--- src/rtl/serial_adder_pkg.sv ---
// Shared definitions for the bit-serial adder: default operand width and FSM state encoding.
package serial_adder_pkg;

   localparam int DATA_WIDTH_DEFAULT = 5;

   typedef enum logic [1:0] {
      IDLE = 2'd0,
      ADD  = 2'd1,
      DONE = 2'd2
   } state_t;

endpackage

--- src/rtl/full_adder.sv ---
// One-bit full adder used once per cycle by the serial adder datapath.
module full_adder (
   input  logic x,
   input  logic y,
   input  logic cin,
   output logic s,
   output logic cout
);

   assign s    = x ^ y ^ cin;
   assign cout = (x & y) | (cin & (x ^ y));

endmodule

--- src/rtl/serial_adder.sv ---
// Bit-serial unsigned adder: one bit per cycle through a single full adder, LSB first.
// Handshake: start is sampled only in IDLE; done pulses for one cycle with resultado/carry_out valid.
module serial_adder
   import serial_adder_pkg::*;
#(
   parameter int DATA_WIDTH = DATA_WIDTH_DEFAULT
) (
   input  logic                  clk,
   input  logic                  rst,
   input  logic                  start,
   input  logic [DATA_WIDTH-1:0] a,
   input  logic [DATA_WIDTH-1:0] b,
   output logic                  busy,
   output logic                  done,
   output logic [DATA_WIDTH-1:0] resultado,
   output logic                  carry_out,
   output logic [1:0]            fsm_state
);

   localparam int CW = $clog2(DATA_WIDTH + 1);

   state_t                state;
   state_t                state_next;
   logic [DATA_WIDTH-1:0] op_a;
   logic [DATA_WIDTH-1:0] op_b;
   // Partial sum holds the DATA_WIDTH-1 bits collected so far (requires DATA_WIDTH >= 2).
   logic [DATA_WIDTH-2:0] sum_q;
   logic [DATA_WIDTH-1:0] sum_next;
   logic                  carry_q;
   logic [CW-1:0]         count;
   logic                  last_bit;
   logic                  fa_s;
   logic                  fa_cout;

   full_adder u_full_adder (
      .x    (op_a[0]),
      .y    (op_b[0]),
      .cin  (carry_q),
      .s    (fa_s),
      .cout (fa_cout)
   );

   assign sum_next  = {fa_s, sum_q};
   assign last_bit  = (count == CW'(DATA_WIDTH - 1));
   assign busy      = (state == ADD);
   assign done      = (state == DONE);
   assign fsm_state = state;

   always_comb begin
      state_next = state;
      case (state)
         IDLE:    if (start) state_next = ADD;
         ADD:     if (last_bit) state_next = DONE;
         DONE:    state_next = IDLE;
         default: state_next = IDLE;
      endcase
   end

   always_ff @(posedge clk) begin
      if (rst) begin
         state     <= IDLE;
         op_a      <= '0;
         op_b      <= '0;
         sum_q     <= '0;
         carry_q   <= 1'b0;
         count     <= '0;
         resultado <= '0;
         carry_out <= 1'b0;
      end else begin
         state <= state_next;
         case (state)
            IDLE: begin
               if (start) begin
                  op_a    <= a;
                  op_b    <= b;
                  sum_q   <= '0;
                  carry_q <= 1'b0;
                  count   <= '0;
               end
            end
            ADD: begin
               op_a    <= op_a >> 1;
               op_b    <= op_b >> 1;
               sum_q   <= sum_next[DATA_WIDTH-1:1];
               carry_q <= fa_cout;
               count   <= count + CW'(1);
               // Outputs only change here so partial sums are never visible.
               if (last_bit) begin
                  resultado <= sum_next;
                  carry_out <= fa_cout;
               end
            end
            default: ;
         endcase
      end
   end

endmodule

--- config.mk ---
export PLATFORM = ihp-sg13g2
export DESIGN_NAME = serial_adder
export DESIGN_NICKNAME = d
export VERILOG_FILES = /design/src/rtl/serial_adder_pkg.sv /design/src/rtl/full_adder.sv /design/src/rtl/serial_adder.sv
export SDC_FILE = /design/constraint.sdc
export NUM_CORES = 1
export LEC_CHECK = 0
export BUFFER_PORTS_ARGS = -buffer_cell sg13g2_buf_4
export CAP_MARGIN = 20
export CORE_ASPECT_RATIO = 1.5
export CORE_MARGIN = 17
export CORE_UTILIZATION = 31
export DETAILED_ROUTE_END_ITERATION = 10
export GPL_ROUTABILITY_DRIVEN = 0
export HOLD_SLACK_MARGIN = 0.15
export PLACE_DENSITY = 0.57
export REMOVE_ABC_BUFFERS = 1
export SYNTH_ARGS = -nofsm -noshare
export SYNTH_HDL_FRONTEND = slang
export SYNTH_HIERARCHICAL = 1
export SYNTH_SLANG_ARGS = --single-unit
export TNS_END_PERCENT = 50
--- constraint.sdc ---
create_clock -name clk -period 1.4 [get_ports clk]
set_clock_uncertainty 0.15 [all_clocks]
set_input_delay 0.07 -clock clk [delete_from_list [all_inputs] [get_ports clk]]
set_output_delay 0.07 -clock clk [all_outputs]
set_load 0.02 [all_outputs]
# --- Yosys cells after proc, flatten, opt, wreduce, memory -nomap -nowiden ---
# Index checks and enable logic that the tools add are counted.
# Widths: inputs -> output; s select.
op_classes:
  eq_ne: 5
  add_sub_neg: 1
  bitwise_logic: 5
  mux: 13
  reduce_logical: 5
ops:
  columns: ["cell", "count"]
  rows:
  - ["$pmux 5 s2", 2]
  - ["$mux 5", 2]
  - ["$pmux 4 s2", 1]
  - ["$pmux 3 s2", 1]
  - ["$reduce_and 2->1", 3]
  - ["$mux 2", 2]
  - ["$mux 4", 1]
  - ["$pmux 2 s2", 1]
  - ["$add 3x1->3 const B", 1]
  - ["$eq 3x3->1 const B", 1]
  - ["$mux 3", 1]
  - ["$and 1x1->1", 2]
  - ["$eq 2x1->1 const B", 1]
  - ["$eq 2x2->1 const B", 1]
  - ["$logic_not 2->1", 1]
  - ["$ne 2x1->1 const B", 1]
  - ["$ne 2x2->1 const B", 1]
  - ["$pmux 1 s2", 1]
  - ["$reduce_bool 2->1", 1]
  - ["$xor 1x1->1", 2]
  - ["$mux 1", 1]
  - ["$or 1x1->1", 1]
totals:
  output_inout_bits: 10
  word_cells: 37
  input_bits: 13
  reg_bits: 26

# --- Depth between registers and ports, before layout ---
# Gate-level depths: netlist of run 1.
logic_depth:
  depth_word: 4
  depth_mapped: 5
  ltp_nobuf: 4

# --- Cells and area by module ---
# Netlist of run 1, hierarchy kept.
by_module_without_submodules:
  columns: ["module", "instances", "seq_area_each_um2", "cells_per_inst", "area_per_inst_um2"]
  rows:
  - ["serial_adder", 1, 1273.7, 147, 2487.4]
  - ["full_adder", 1, 0.0, 5, 52.6]

# --- Worst setup path after synthesis of run 1 ---
# No wires, ideal clock.
synth_timing:
  kind: "register to register"
  from: "register state[1] (netlist: fsm_state[1])"
  to: "register resultado[2]"
  arrival_time_ns: 0.921
  path_slack_ns: 0.207
  period_less_slack_ns: 1.193
  path_buffers: 0
  required_ns: 1.128
  path_stages_with_launch: 4
  setup_ns: 0.122
  cell_sequence: "dfrbpq_1 -> nand2b_2 -> nor4_2 -> mux2_1"
synth_between:
  elab_chain_len: 2
synth_lines:
  columns: ["item", "line_no", "text"]
  rows:
  - ["from (decl)", "serial_adder.sv:22", "state_t state;"]
  - ["from (signal assigned)", "serial_adder.sv:70", "state <= state_next;"]
  - ["$eq 2x1->1", "serial_adder.sv:71", "case (state)"]
  - ["$reduce_and 2->1 (no line)", null, null]
  - ["to (signal assigned)", "serial_adder.sv:89", "resultado <= sum_next;"]
  - ["to (decl)", "serial_adder.sv:15", "output logic [DATA_WIDTH-1:0] resultado,"]
# No other way between the ends.
# A chain may end at the register's enable or synchronous reset.

# --- Final worst setup path of run 1 ---
layout_timing:
  from: "register state[1] (netlist: fsm_state[1])"
  to: "register op_b[4]"
layout_between:
  elab_chain_len: 3
  word_cells_on_any_way: 6
  cone_classes: "eq/ne (2); mux (1); reduce/logical (3)"
layout_lines:
  columns: ["item", "line_no", "text"]
  rows:
  - ["$eq 2x1->1 or $logic_not 2->1 (tied branches)", "serial_adder.sv:71", null]
  - ["$reduce_bool 2->1 (no line) or $ne 2x2->1 (tied branches)", null, null]
  - ["$reduce_and 2->1 (no line)", null, null]
  - ["to (signal assigned)", "serial_adder.sv:83", "op_b <= op_b >> 1;"]
  - ["to (decl)", "serial_adder.sv:25", "logic [DATA_WIDTH-1:0] op_b;"]
# Several ways; a longest one is shown, not always the timed one.

==> metrics.cfg, run 1 <==
[outcome]
run_status=complete, no violations

[timing]
fmaxAchievable_mhz=781.0
timing_worst_slew_pin_value_ns=0.3512
grt_setup_unrepaired=no
final_hold_viol_count=0
hold_ws_ns=0.1583
finalMaxSlewViolations=0
fanout_violations=0
finalSetupViolations=0
max_slew_margin_pct=86.00
period_minus_slack_ns=1.280
finalCritPeriodShare_pct=91.46
setup_tns_ns=0

[routing]
detail_route.wl_per_cell_um=19.84
routed_wirelength_um=4464
drt-initial-drc-count=66
metal4WireLength_um=32
final_antenna_net_count=0
vias=1154
drtPass1Iterations=4
drc=0
wl_metal3_um=1838
wirelength_metal2_um=2593
via_per_inst=5.129

[die]
core.rowCount=28
fp.dieArea_um2=15630
ios=23
width_of_the_chip_um=107.9
taps=0
initial_utilization_pct=32.68
core_area_um2=7773
die_h_um=144.9

[worst_setup_path]
cp_cell_sequence=buf_2 -> buf_1 -> nor2b_2 -> a22oi_1 -> dlygate4sd3_1 -> o21ai_1
worstSetupStartpointType=flop
arr_time_crit_path_ns=1.20
timing.reg2reg.setup_slack_ns=0.12
critPathSlowestCell=sg13g2_dlygate4sd3_1
timing.critical_path.fanout_max=8
reg2reg_from=fsm_state[1]$_SDFFE_PP0P_
worst_setup_path_startpoint=fsm_state[1]$_SDFFE_PP0P_
critical_path.top_delay_family=buffers and inverters
r2r.worst_path.cells=6
worstSetupEndpoint=op_b[4]$_SDFFE_PP0P_
criticalPathCategory=flop to flop
cp_data_required_time_ns=1.32
worstReg2RegEnd=op_b[4]$_SDFFE_PP0P_
crit_cells=6
crit_path_max_incr_delay_ns=0.39
crit_buf_inv=3
timing.critical_path.to_type=flop

[yosys]
yosys.area_share.xor_xnor_pct=1.143
mappedNetlistArea_um2=2540
synth-simple-area-share_pct=21.79
yosys.area.top_type=sg13g2_dfrbpq_1
dominant_combinational_cell_family_by_area_after_synthesis=simple AND/OR/NAND/NOR gates
ys_warn_count=4
synth_largest_type_area_fraction_pct=50.15
flip_flop_cell_with_the_highest_count_after_synthesis=sg13g2_dfrbpq_1
synth-compound-area-share_pct=14.14
seq_area_frac_synth_pct=50.15
synthesized_instance_count=152
synth_register_bits=26
synth_mux_area_share_pct=7.143
ys_top_cells_by_area=sg13g2_dfrbpq_1 50%, sg13g2_mux2_1 7.1%, sg13g2_nor2b_1 5.7%, sg13g2_a221oi_1 4.6%, sg13g2_o21ai_1 3.9%
syn-mean-instance-area_um2=16.71
yosysUniqueCellTypes=24

[pwr]
power.clock.fraction_pct=20.2
finalPower_mw=1.499
power.switching_uw=247.3
cellLeakagePower_nw=290.5
power_switching_share_pct=16.50
power-per-cell-area_nw_per_um2=441.6
ir_drop_uv=9556
cellInternalPower_mw=1.251
seq_power_share_pct=70.0
pwr-share-comb_pct=9.8

[finish]
nNetsFinal=238
layout-drive-gt1-share_pct=14.22
area_growth_syn_to_layout_pct=33.64
antenna_cells=0
fill_cells=473
layout_commonest_cell=sg13g2_buf_4
mostFrequentLayoutCells=27 x sg13g2_buf_4, 26 x sg13g2_dfrbpq_1, 26 x sg13g2_tiehi

[placement]
place.detailed.hpwl_um=3367
buffer_ports.inserted=22

[worst_hold_path]
min-delay-path-class=flop to flop
hold-path-cell-count=2

[cts]
max-clock-path-buffers=2
clock_sink_count=26
worst_skew_pair.late_latency_ns=0.20
cts_made_buffers=5
clkTransAtPathRegs_ns=0.05
clock_tree_from_tritoncts=done
cts_setup_buffers=0
cts_htree_levels=2
clock-root-buffer=sg13g2_buf_4

[grt]
globalRouteOverflowTotal=0
number_of_global_route_vias_before_repair=1226
grt_util_all_layers_pct=4.183
maximum_number_of_pins_on_one_net_before_global_route_repair=9
grt_antenna_before_repair=0
global_route_wire_length_before_repair_um=7322

[job]
drv_cap=0

registers in the layout, summed over array words and instances, names as in the netlist:
register,flops
op_b,5
op_a,5
carry_out,1
count,3
sum_q,4
carry_q,1
fsm_state,2
resultado,5
logic make-up after synthesis:
group,count (synthesis)
other,1
AO/OA/AOI/OAI,33
XOR/XNOR,2
AND/OR/NAND/NOR,58
buffers and inverters,22
flip-flops,26
multiplexers,10
routing by layer:
layer / vias up / track usage (%) / share of wire [%]
Metal1: 662 / - / -
Metal2: 484 / 10.50 / 58
Metal3: 8 / 6.548 / 41
Metal4: 0 / 0 / 0.72
Metal5: - / 0 / 0
power by group through the flow:
| stage | Combinational, mW | Clock [mW] | Sequential, mW |
|---|---|---|---|
| finish | 0.148 | 0.303 | 1.05 |
| global placement | 0.122 | 0 | 1.06 |
| CTS | 0.147 | 0.322 | 1.05 |
| floorplan | 0.0688 | 0 | 1.06 |
| detailed placement | 0.122 | 0 | 1.06 |
| global route | 0.166 | 0.340 | 1.05 |
what timing repair did:
| item | 4_1_cts | 5_1_grt |
|---|---|---|
| gates resized for setup | 0 | 2 |
| hold buffers | 14 | 0 |
| hold endpoints to repair | 19 | 0 |
| endpoints found under the setup margin | 0 | 2 |
through the flow:
stage,utilization [%],area [µm²],cells,setup WS [ns]
2_1_floorplan,-,2662,169,0.03309
3_3_place_gp,39.59,3077,204,0.2512
3_5_place_dp,39.59,3077,204,0.2091
4_1_cts,43.60,3389,225,0.04417
5_1_grt,43.67,3395,225,0.01689
6_report,43.67,3395,225,0.1195
layout make-up:
class                           instances  area, µm²  share of cell area, %
Inverter                               14      76.20                  2.245
Sequential cell                        26       1274                  37.52
Timing Repair Buffer                   49      645.9                  19.03
Clock inverter                          2      10.89                 0.3207
Multi-Input combinational cell        103       1127                  33.19
Tie cell                               26      188.7                  5.559
Clock buffer                            5      72.58                  2.138
worst min-delay path: stages, from the launching register on:
cell and delay (ns):
sg13g2_dfrbpq_1 0.18, sg13g2_o21ai_1 0.04, sg13g2_a21oi_1 0.05
synth_stat cells (3+ instances only):
| master | n |
|---|---|
| sg13g2_nand3b_1 | 7 |
| sg13g2_o21ai_1 | 11 |
| sg13g2_inv_1 | 14 |
| sg13g2_and3_1 | 5 |
| sg13g2_nand2_1 | 12 |
| sg13g2_a21o_1 | 3 |
| sg13g2_a22oi_1 | 3 |
| sg13g2_a21oi_1 | 8 |
| sg13g2_nor2b_1 | 16 |
| sg13g2_a221oi_1 | 8 |
| sg13g2_or2_1 | 3 |
| sg13g2_dfrbpq_1 | 26 |
| sg13g2_buf_1 | 7 |
| sg13g2_nor2_1 | 8 |
| sg13g2_mux2_1 | 10 |
worst min-delay path by stage:
stage	start	end	slack, ns
finish	sum_q[0]$_SDFFE_PP0P_	sum_q[0]$_SDFFE_PP0P_	0.16
global route	sum_q[0]$_SDFFE_PP0P_	sum_q[0]$_SDFFE_PP0P_	0.17
CTS	sum_q[2]$_SDFFE_PP0P_	sum_q[1]$_SDFFE_PP0P_	0.16
detailed placement	b[2]	op_b[2]$_SDFFE_PP0P_	0.12
global placement	b[1]	op_b[1]$_SDFFE_PP0P_	0.12
floorplan	rst	carry_q$_SDFFE_PP0P_	-0.03
(Power assumes the default switching activity.)
==> run 2, diff against run 1 <==
Clock period 1.4 ns to 1.6 ns, I/O delays scaled along.
==> run 2 against run 1 <==
Effect of this change: sequential cell count unchanged; global-route usage about the same; setup slack better by 0.018 ns; critical path depth unchanged; power down 13%; wire length up 0.47%; critical endpoint unchanged; largest power group unchanged.
==> metrics.cfg, run 2 (same netlist as run 1, synthesis figures left out) <==
[worst_setup_path]
timing.critical_path.fanout_max=8
arr_time_crit_path_ns=1.39
criticalPathCategory=flop to flop
cp_data_required_time_ns=1.53
critical_path.top_delay_family=buffers and inverters
reg2reg_from=fsm_state[1]$_SDFFE_PP0P_
critPathSlowestCell=sg13g2_dlygate4sd3_1
worst_setup_path_startpoint=fsm_state[1]$_SDFFE_PP0P_
worstSetupStartpointType=flop
crit_buf_inv=3
cp_cell_sequence=buf_1 -> buf_2 -> nor2b_1 -> a22oi_1 -> dlygate4sd3_1 -> o21ai_1
timing.critical_path.to_type=flop
crit_path_max_incr_delay_ns=0.40

[finish]
area_growth_syn_to_layout_pct=33.14
top_regs=op_a: 5 flops, op_b: 5 flops, resultado: 5 flops
antenna_cells=0
stdcell_count=224
layout_commonest_cell=sg13g2_buf_4
mostFrequentLayoutCells=27 x sg13g2_buf_4, 26 x sg13g2_dfrbpq_1, 26 x sg13g2_tiehi
layout-drive-gt1-share_pct=13.39
final_design_area_no_fill_um2=3382
nNetsFinal=237

[outcome]
run_status=complete, no violations

[cts]
max-clock-path-buffers=2
clock-root-buffer=sg13g2_buf_4
cts_htree_levels=2
cts_made_buffers=5
clock_tree_from_tritoncts=done
clkTransAtPathRegs_ns=0.05
cts_setup_buffers=0
clock_sink_count=26
worst_skew_pair.late_latency_ns=0.20
post_cts.resized_instances=0

[worst_hold_path]
min-delay-path-class=flop to flop
min-delay-start=sum_q[0]$_SDFFE_PP0P_

[routing]
detail_route.wl_per_cell_um=20.02
drt-initial-drc-count=112
vias=1210
wirelength_metal2_um=2484
drtPass1Iterations=4
routed_wirelength_um=4485
wl_metal3_um=1913
drc=0
via_per_inst=5.402
metal4WireLength_um=87
final_antenna_net_count=0

[timing]
final_hold_viol_count=0
fanout_violations=0
fmaxAchievable_mhz=684.0
hold_ws_ns=0.1607
finalMaxSlewViolations=0
max_slew_margin_pct=85.82
timing_worst_slew_pin_value_ns=0.3555
finalSetupViolations=0
grt_setup_unrepaired=no
finalCritPeriodShare_pct=91.38
period_minus_slack_ns=1.462
setup_tns_ns=0

[grt]
globalRouteOverflowTotal=0
grt_util_all_layers_pct=4.137
grt_antenna_before_repair=0
number_of_global_route_vias_before_repair=1253
global_route_wire_length_before_repair_um=7351
maximum_number_of_pins_on_one_net_before_global_route_repair=9

[pwr]
finalPower_mw=1.305
ir_drop_uv=3489
power-per-cell-area_nw_per_um2=386.0
cellLeakagePower_nw=287.9

[die]
ios=23
taps=0
core_area_um2=7773
die_h_um=144.9
fp.dieArea_um2=15630
core.rowCount=28
width_of_the_chip_um=107.9
initial_utilization_pct=32.68

[placement]
place.detailed.hpwl_um=3398
dp_cells=203
dpl_cell_area_um2=3070
buffer_ports.inserted=22

[job]
drv_cap=0

[run 2: cell types whose count changed in the layout (fill, tap and decap cells not counted)]
cell,delta
sg13g2_nor2b_1,+1
sg13g2_nor2b_2,-1
sg13g2_buf_2,-1
[run 2: area by class of cell]
| cell class | count | area, µm² |
|---|---|---|
| Clock buffer | 5 | 72.58 |
| Sequential cell | 26 | 1274 |
| Tie cell | 26 | 188.7 |
| Clock inverter | 2 | 10.89 |
| Multi-Input combinational cell | 103 | 1123 |
| Fill cell | 496 | 4391 |
| Timing Repair Buffer | 48 | 636.9 |
| Inverter | 14 | 76.20 |
[run 2: report_power, final]
part | internal (mW) | switching, mW
sequential | 0.905 | 0.0128
combinational | 0.0708 | 0.0599
clock | 0.119 | 0.137
total | 1.10 | 0.210
[run 2: worst min-delay path, delay by kind of cell (launching register included)]
family / cells / cell delay (ns)
compound gates: 2 / 0.09
flops: 1 / 0.18
[run 2: path summary, 6_finish.rpt]
path | depth (start not counted) | endpoint | slack (ns)
max | 6 | op_b[4]$_SDFFE_PP0P_ | 0.14
min | 2 | sum_q[0]$_SDFFE_PP0P_ | 0.16
max reg2reg | 6 | op_b[4]$_SDFFE_PP0P_ | 0.14
min reg2reg | 2 | sum_q[0]$_SDFFE_PP0P_ | 0.16
[run 2: repair_timing]
action,4_1_cts,5_1_grt
setup endpoints to repair,0,0
hold endpoints to repair,14,0
hold buffers,14,0
[run 2: metal layers]
metal | track usage (%) | up-vias | part of all wire [%]
Metal5 | 0 | - | 0
Metal4 | 0 | 0 | 1.9
Metal3 | 6.403 | 26 | 43
Metal2 | 10.47 | 523 | 55
Metal1 | - | 661 | -
[run 2: per-stage QoR]
step | worst slack, ns | utilization (%)
CTS | 0.1355 | 43.51
global placement | 0.3242 | 39.50
floorplan | 0.2331 | -
global route | 0.03246 | 43.51
detailed placement | 0.3219 | 39.50
finish | 0.1379 | 43.51
==> run 3, diff against run 2 <==
Settings changed: RECOVER_POWER from default to 100, SYNTH_HIERARCHICAL 1 to default.
==> run 3 against run 2 <==
Effect of this change: via count shrank 7.4%; setup slack gained 0.042 ns; sequential share of layout area grew 3.0 points; power shrank 0.10%; sequential cell count is the same; cell count shrank 3.6%; clock power grew 2%; non-clock buffer count shrank 1; count of clock-buffer cells in the layout is the same; register-to-register slack gained 0.04 ns; die area shrank 1.3%; area after synthesis shrank 1.8%; largest power group unchanged.
==> metrics.cfg, run 3 <==
[outcome]
run_status=complete, no violations

[worst_setup_path]
arr_time_crit_path_ns=1.35
crit_path_max_incr_delay_ns=0.40
worstSetupStartpointType=flop
r2r.worst_path.cells=6
timing.critical_path.fanout_max=7
crit_cells=6
criticalPathCategory=flop to flop
critical_path.top_delay_family=buffers and inverters
cp_cell_sequence=buf_1 -> nor2b_1 -> a22oi_1 -> dlygate4sd3_1 -> o21ai_1 -> nor2b_1
cp_data_required_time_ns=1.53
crit_path_frequent_cell=sg13g2_nor2b_1
critPathSlowestCell=sg13g2_dlygate4sd3_1
timing.critical_path.to_type=flop
crit_buf_inv=2

[cts]
clock_sink_count=26
cts_htree_levels=2
max-clock-path-buffers=2
clkTransAtPathRegs_ns=0.05
worst_skew_pair.late_latency_ns=0.20
cts_made_buffers=5
clock_tree_from_tritoncts=done
clock-root-buffer=sg13g2_buf_4
post_cts.resized_instances=0

[timing]
final_hold_viol_count=0
fanout_violations=0
hold_ws_ns=0.1518
finalSetupViolations=0
layout_setup_ws_ns=0.1799
grt_setup_unrepaired=no
fmaxAchievable_mhz=704.2
period_minus_slack_ns=1.420
finalMaxSlewViolations=0
setup_tns_ns=0
max_slew_margin_pct=88.48
timing_worst_slew_pin_value_ns=0.2889
finalCritPeriodShare_pct=88.76

[yosys]
synthesized_instance_count=148
yosys.area.top_type=sg13g2_dfrbpq_1
synth.cells.most_frequent=36 x sg13g2_nor2_1, 26 x sg13g2_dfrbpq_1, 12 x sg13g2_nand2_1
ys_warn_count=1
mappedNetlistArea_um2=2495
yosysUniqueCellTypes=27
synth_register_bits=26
seq_area_frac_synth_pct=51.06
syn-mean-instance-area_um2=16.86
ys_top_cells_by_area=sg13g2_dfrbpq_1 51%, sg13g2_nor2_1 10%, sg13g2_a22oi_1 3.9%, sg13g2_mux2_1 3.6%, sg13g2_nand2_1 3.5%
post-synth-top-count-cell=sg13g2_nor2_1
flip_flop_cell_with_the_highest_count_after_synthesis=sg13g2_dfrbpq_1
synth_largest_type_area_fraction_pct=51.06

[die]
core_area_um2=7722
die_h_um=143.9
width_of_the_chip_um=107.2
ios=23
core.rowCount=28
initial_utilization_pct=32.31
fp.dieArea_um2=15430
taps=0

[pwr]
cellLeakagePower_nw=298.2
power-per-cell-area_nw_per_um2=416.4
ir_drop_uv=1704

[worst_hold_path]
min-delay-path-class=flop to flop
hold-path-cell-count=2

[grt]
global_route_wire_length_before_repair_um=7027
number_of_global_route_vias_before_repair=1144
grt_antenna_before_repair=0
globalRouteOverflowTotal=0
grt_util_all_layers_pct=4.287
maximum_number_of_pins_on_one_net_before_global_route_repair=9

[routing]
final_antenna_net_count=0
via_per_inst=5.185
drt-initial-drc-count=43
drc=0
detail_route.wl_per_cell_um=19.92
routed_wirelength_um=4302
drtPass1Iterations=4
vias=1120

[finish]
seq_area_um2=1274
nNetsFinal=229
layout_commonest_cell=sg13g2_nor2_1
mostFrequentLayoutCells=36 x sg13g2_nor2_1, 26 x sg13g2_dfrbpq_1, 26 x sg13g2_tiehi
fill_cells=498
final_util_pct=40.55
area_growth_syn_to_layout_pct=25.53
final_design_area_no_fill_um2=3132
multiInputGateArea_um2=1016
antenna_cells=0
top_regs=op_a: 5 flops, op_b: 5 flops, resultado: 5 flops
layout-drive-gt1-share_pct=13.89

[placement]
buffer_ports.inserted=22
pre_cts_ws_ns=0.3713
dpl_cell_area_um2=2930
place.detailed.hpwl_um=3227

[job]
drv_cap=0

-- run 3: cell count changes after synthesis, sizes merged, moves of 6 or more --
cell,change
o21ai,-7
a221oi,-8
inv,-11
nor2b,-12
a22oi,+6
nor2,+29
nand3b,-7
-- run 3: timing repair --
item / in CTS / in global routing
endpoints found under the hold margin: 26 / 0
setup buffers: 0 / 3
hold buffers: 13 / 0
setup endpoints to repair: 0 / 1
-- run 3: area by class of cell --
| class | count | share of cell area (%) |
|---|---|---|
| Tie cell | 26 | 6.026 |
| Clock buffer | 5 | 2.318 |
| Inverter | 3 | 0.5214 |
| Clock inverter | 2 | 0.3476 |
| Multi-Input combinational cell | 107 | 32.44 |
| Timing Repair Buffer | 47 | 17.67 |
| Sequential cell | 26 | 40.67 |
-- run 3: path summary, 6_finish.rpt --
check | startpoint | to | slack, ns
worst max register to register | fsm_state[1]$_SDFFE_PP0P_ | op_a[4]$_SDFFE_PP0P_ | 0.18
worst max-delay path | fsm_state[1]$_SDFFE_PP0P_ | op_a[4]$_SDFFE_PP0P_ | 0.18
worst min register to register | op_a[3]$_SDFFE_PP0P_ | op_a[3]$_SDFFE_PP0P_ | 0.15
worst min-delay path | op_a[3]$_SDFFE_PP0P_ | op_a[3]$_SDFFE_PP0P_ | 0.15
-- run 3: worst register-to-register path: stages (launching register included) --
cell                  delay [ns]
sg13g2_dfrbpq_1             0.23
sg13g2_buf_1                0.16
sg13g2_nor2b_1              0.11
sg13g2_a22oi_1              0.07
sg13g2_dlygate4sd3_1        0.40
sg13g2_o21ai_1              0.08
sg13g2_nor2b_1              0.11
-- run 3: stage by stage --
| stage | power [mW] | std cells |
|---|---|---|
| after floorplan | 0.9854 | 162 |
| after global placement | 1.040 | 193 |
| after detailed placement | 1.040 | 193 |
| after CTS | 1.323 | 213 |
| after global routing | 1.358 | 216 |
| final | 1.304 | 216 |
-- run 3: routing by layer --
layer   routed length (µm)  track usage [%]  up-vias
Metal3                1606            5.693       10
Metal4                  53                0        0
Metal5                   0                0        -
Metal2                2641            12.21      488
Metal1                   -                -      622
-- run 3: kinds of logic (layout without fill, tap and decap cells) --
kind of cell,after synthesis,after routing,share of synthesized area (%)
muxes,5,5,3.637
buffers and inverters,14,57,7.710
xor gates and xnor gates,2,2,1.164
and+or+nand+nor,74,74,24.95
DFF,26,26,51.06
other,1,26,0.2909
AOI/OAI and AO/OA,26,26,11.19
-- run 3: power breakdown --
part / total (mW) / switching, mW / internal, mW
sequential: 0.917 / 0.0128 / 0.904
combinational: 0.124 / 0.0587 / 0.0654
clock: 0.263 / 0.143 / 0.119
total: 1.30 / 0.215 / 1.09
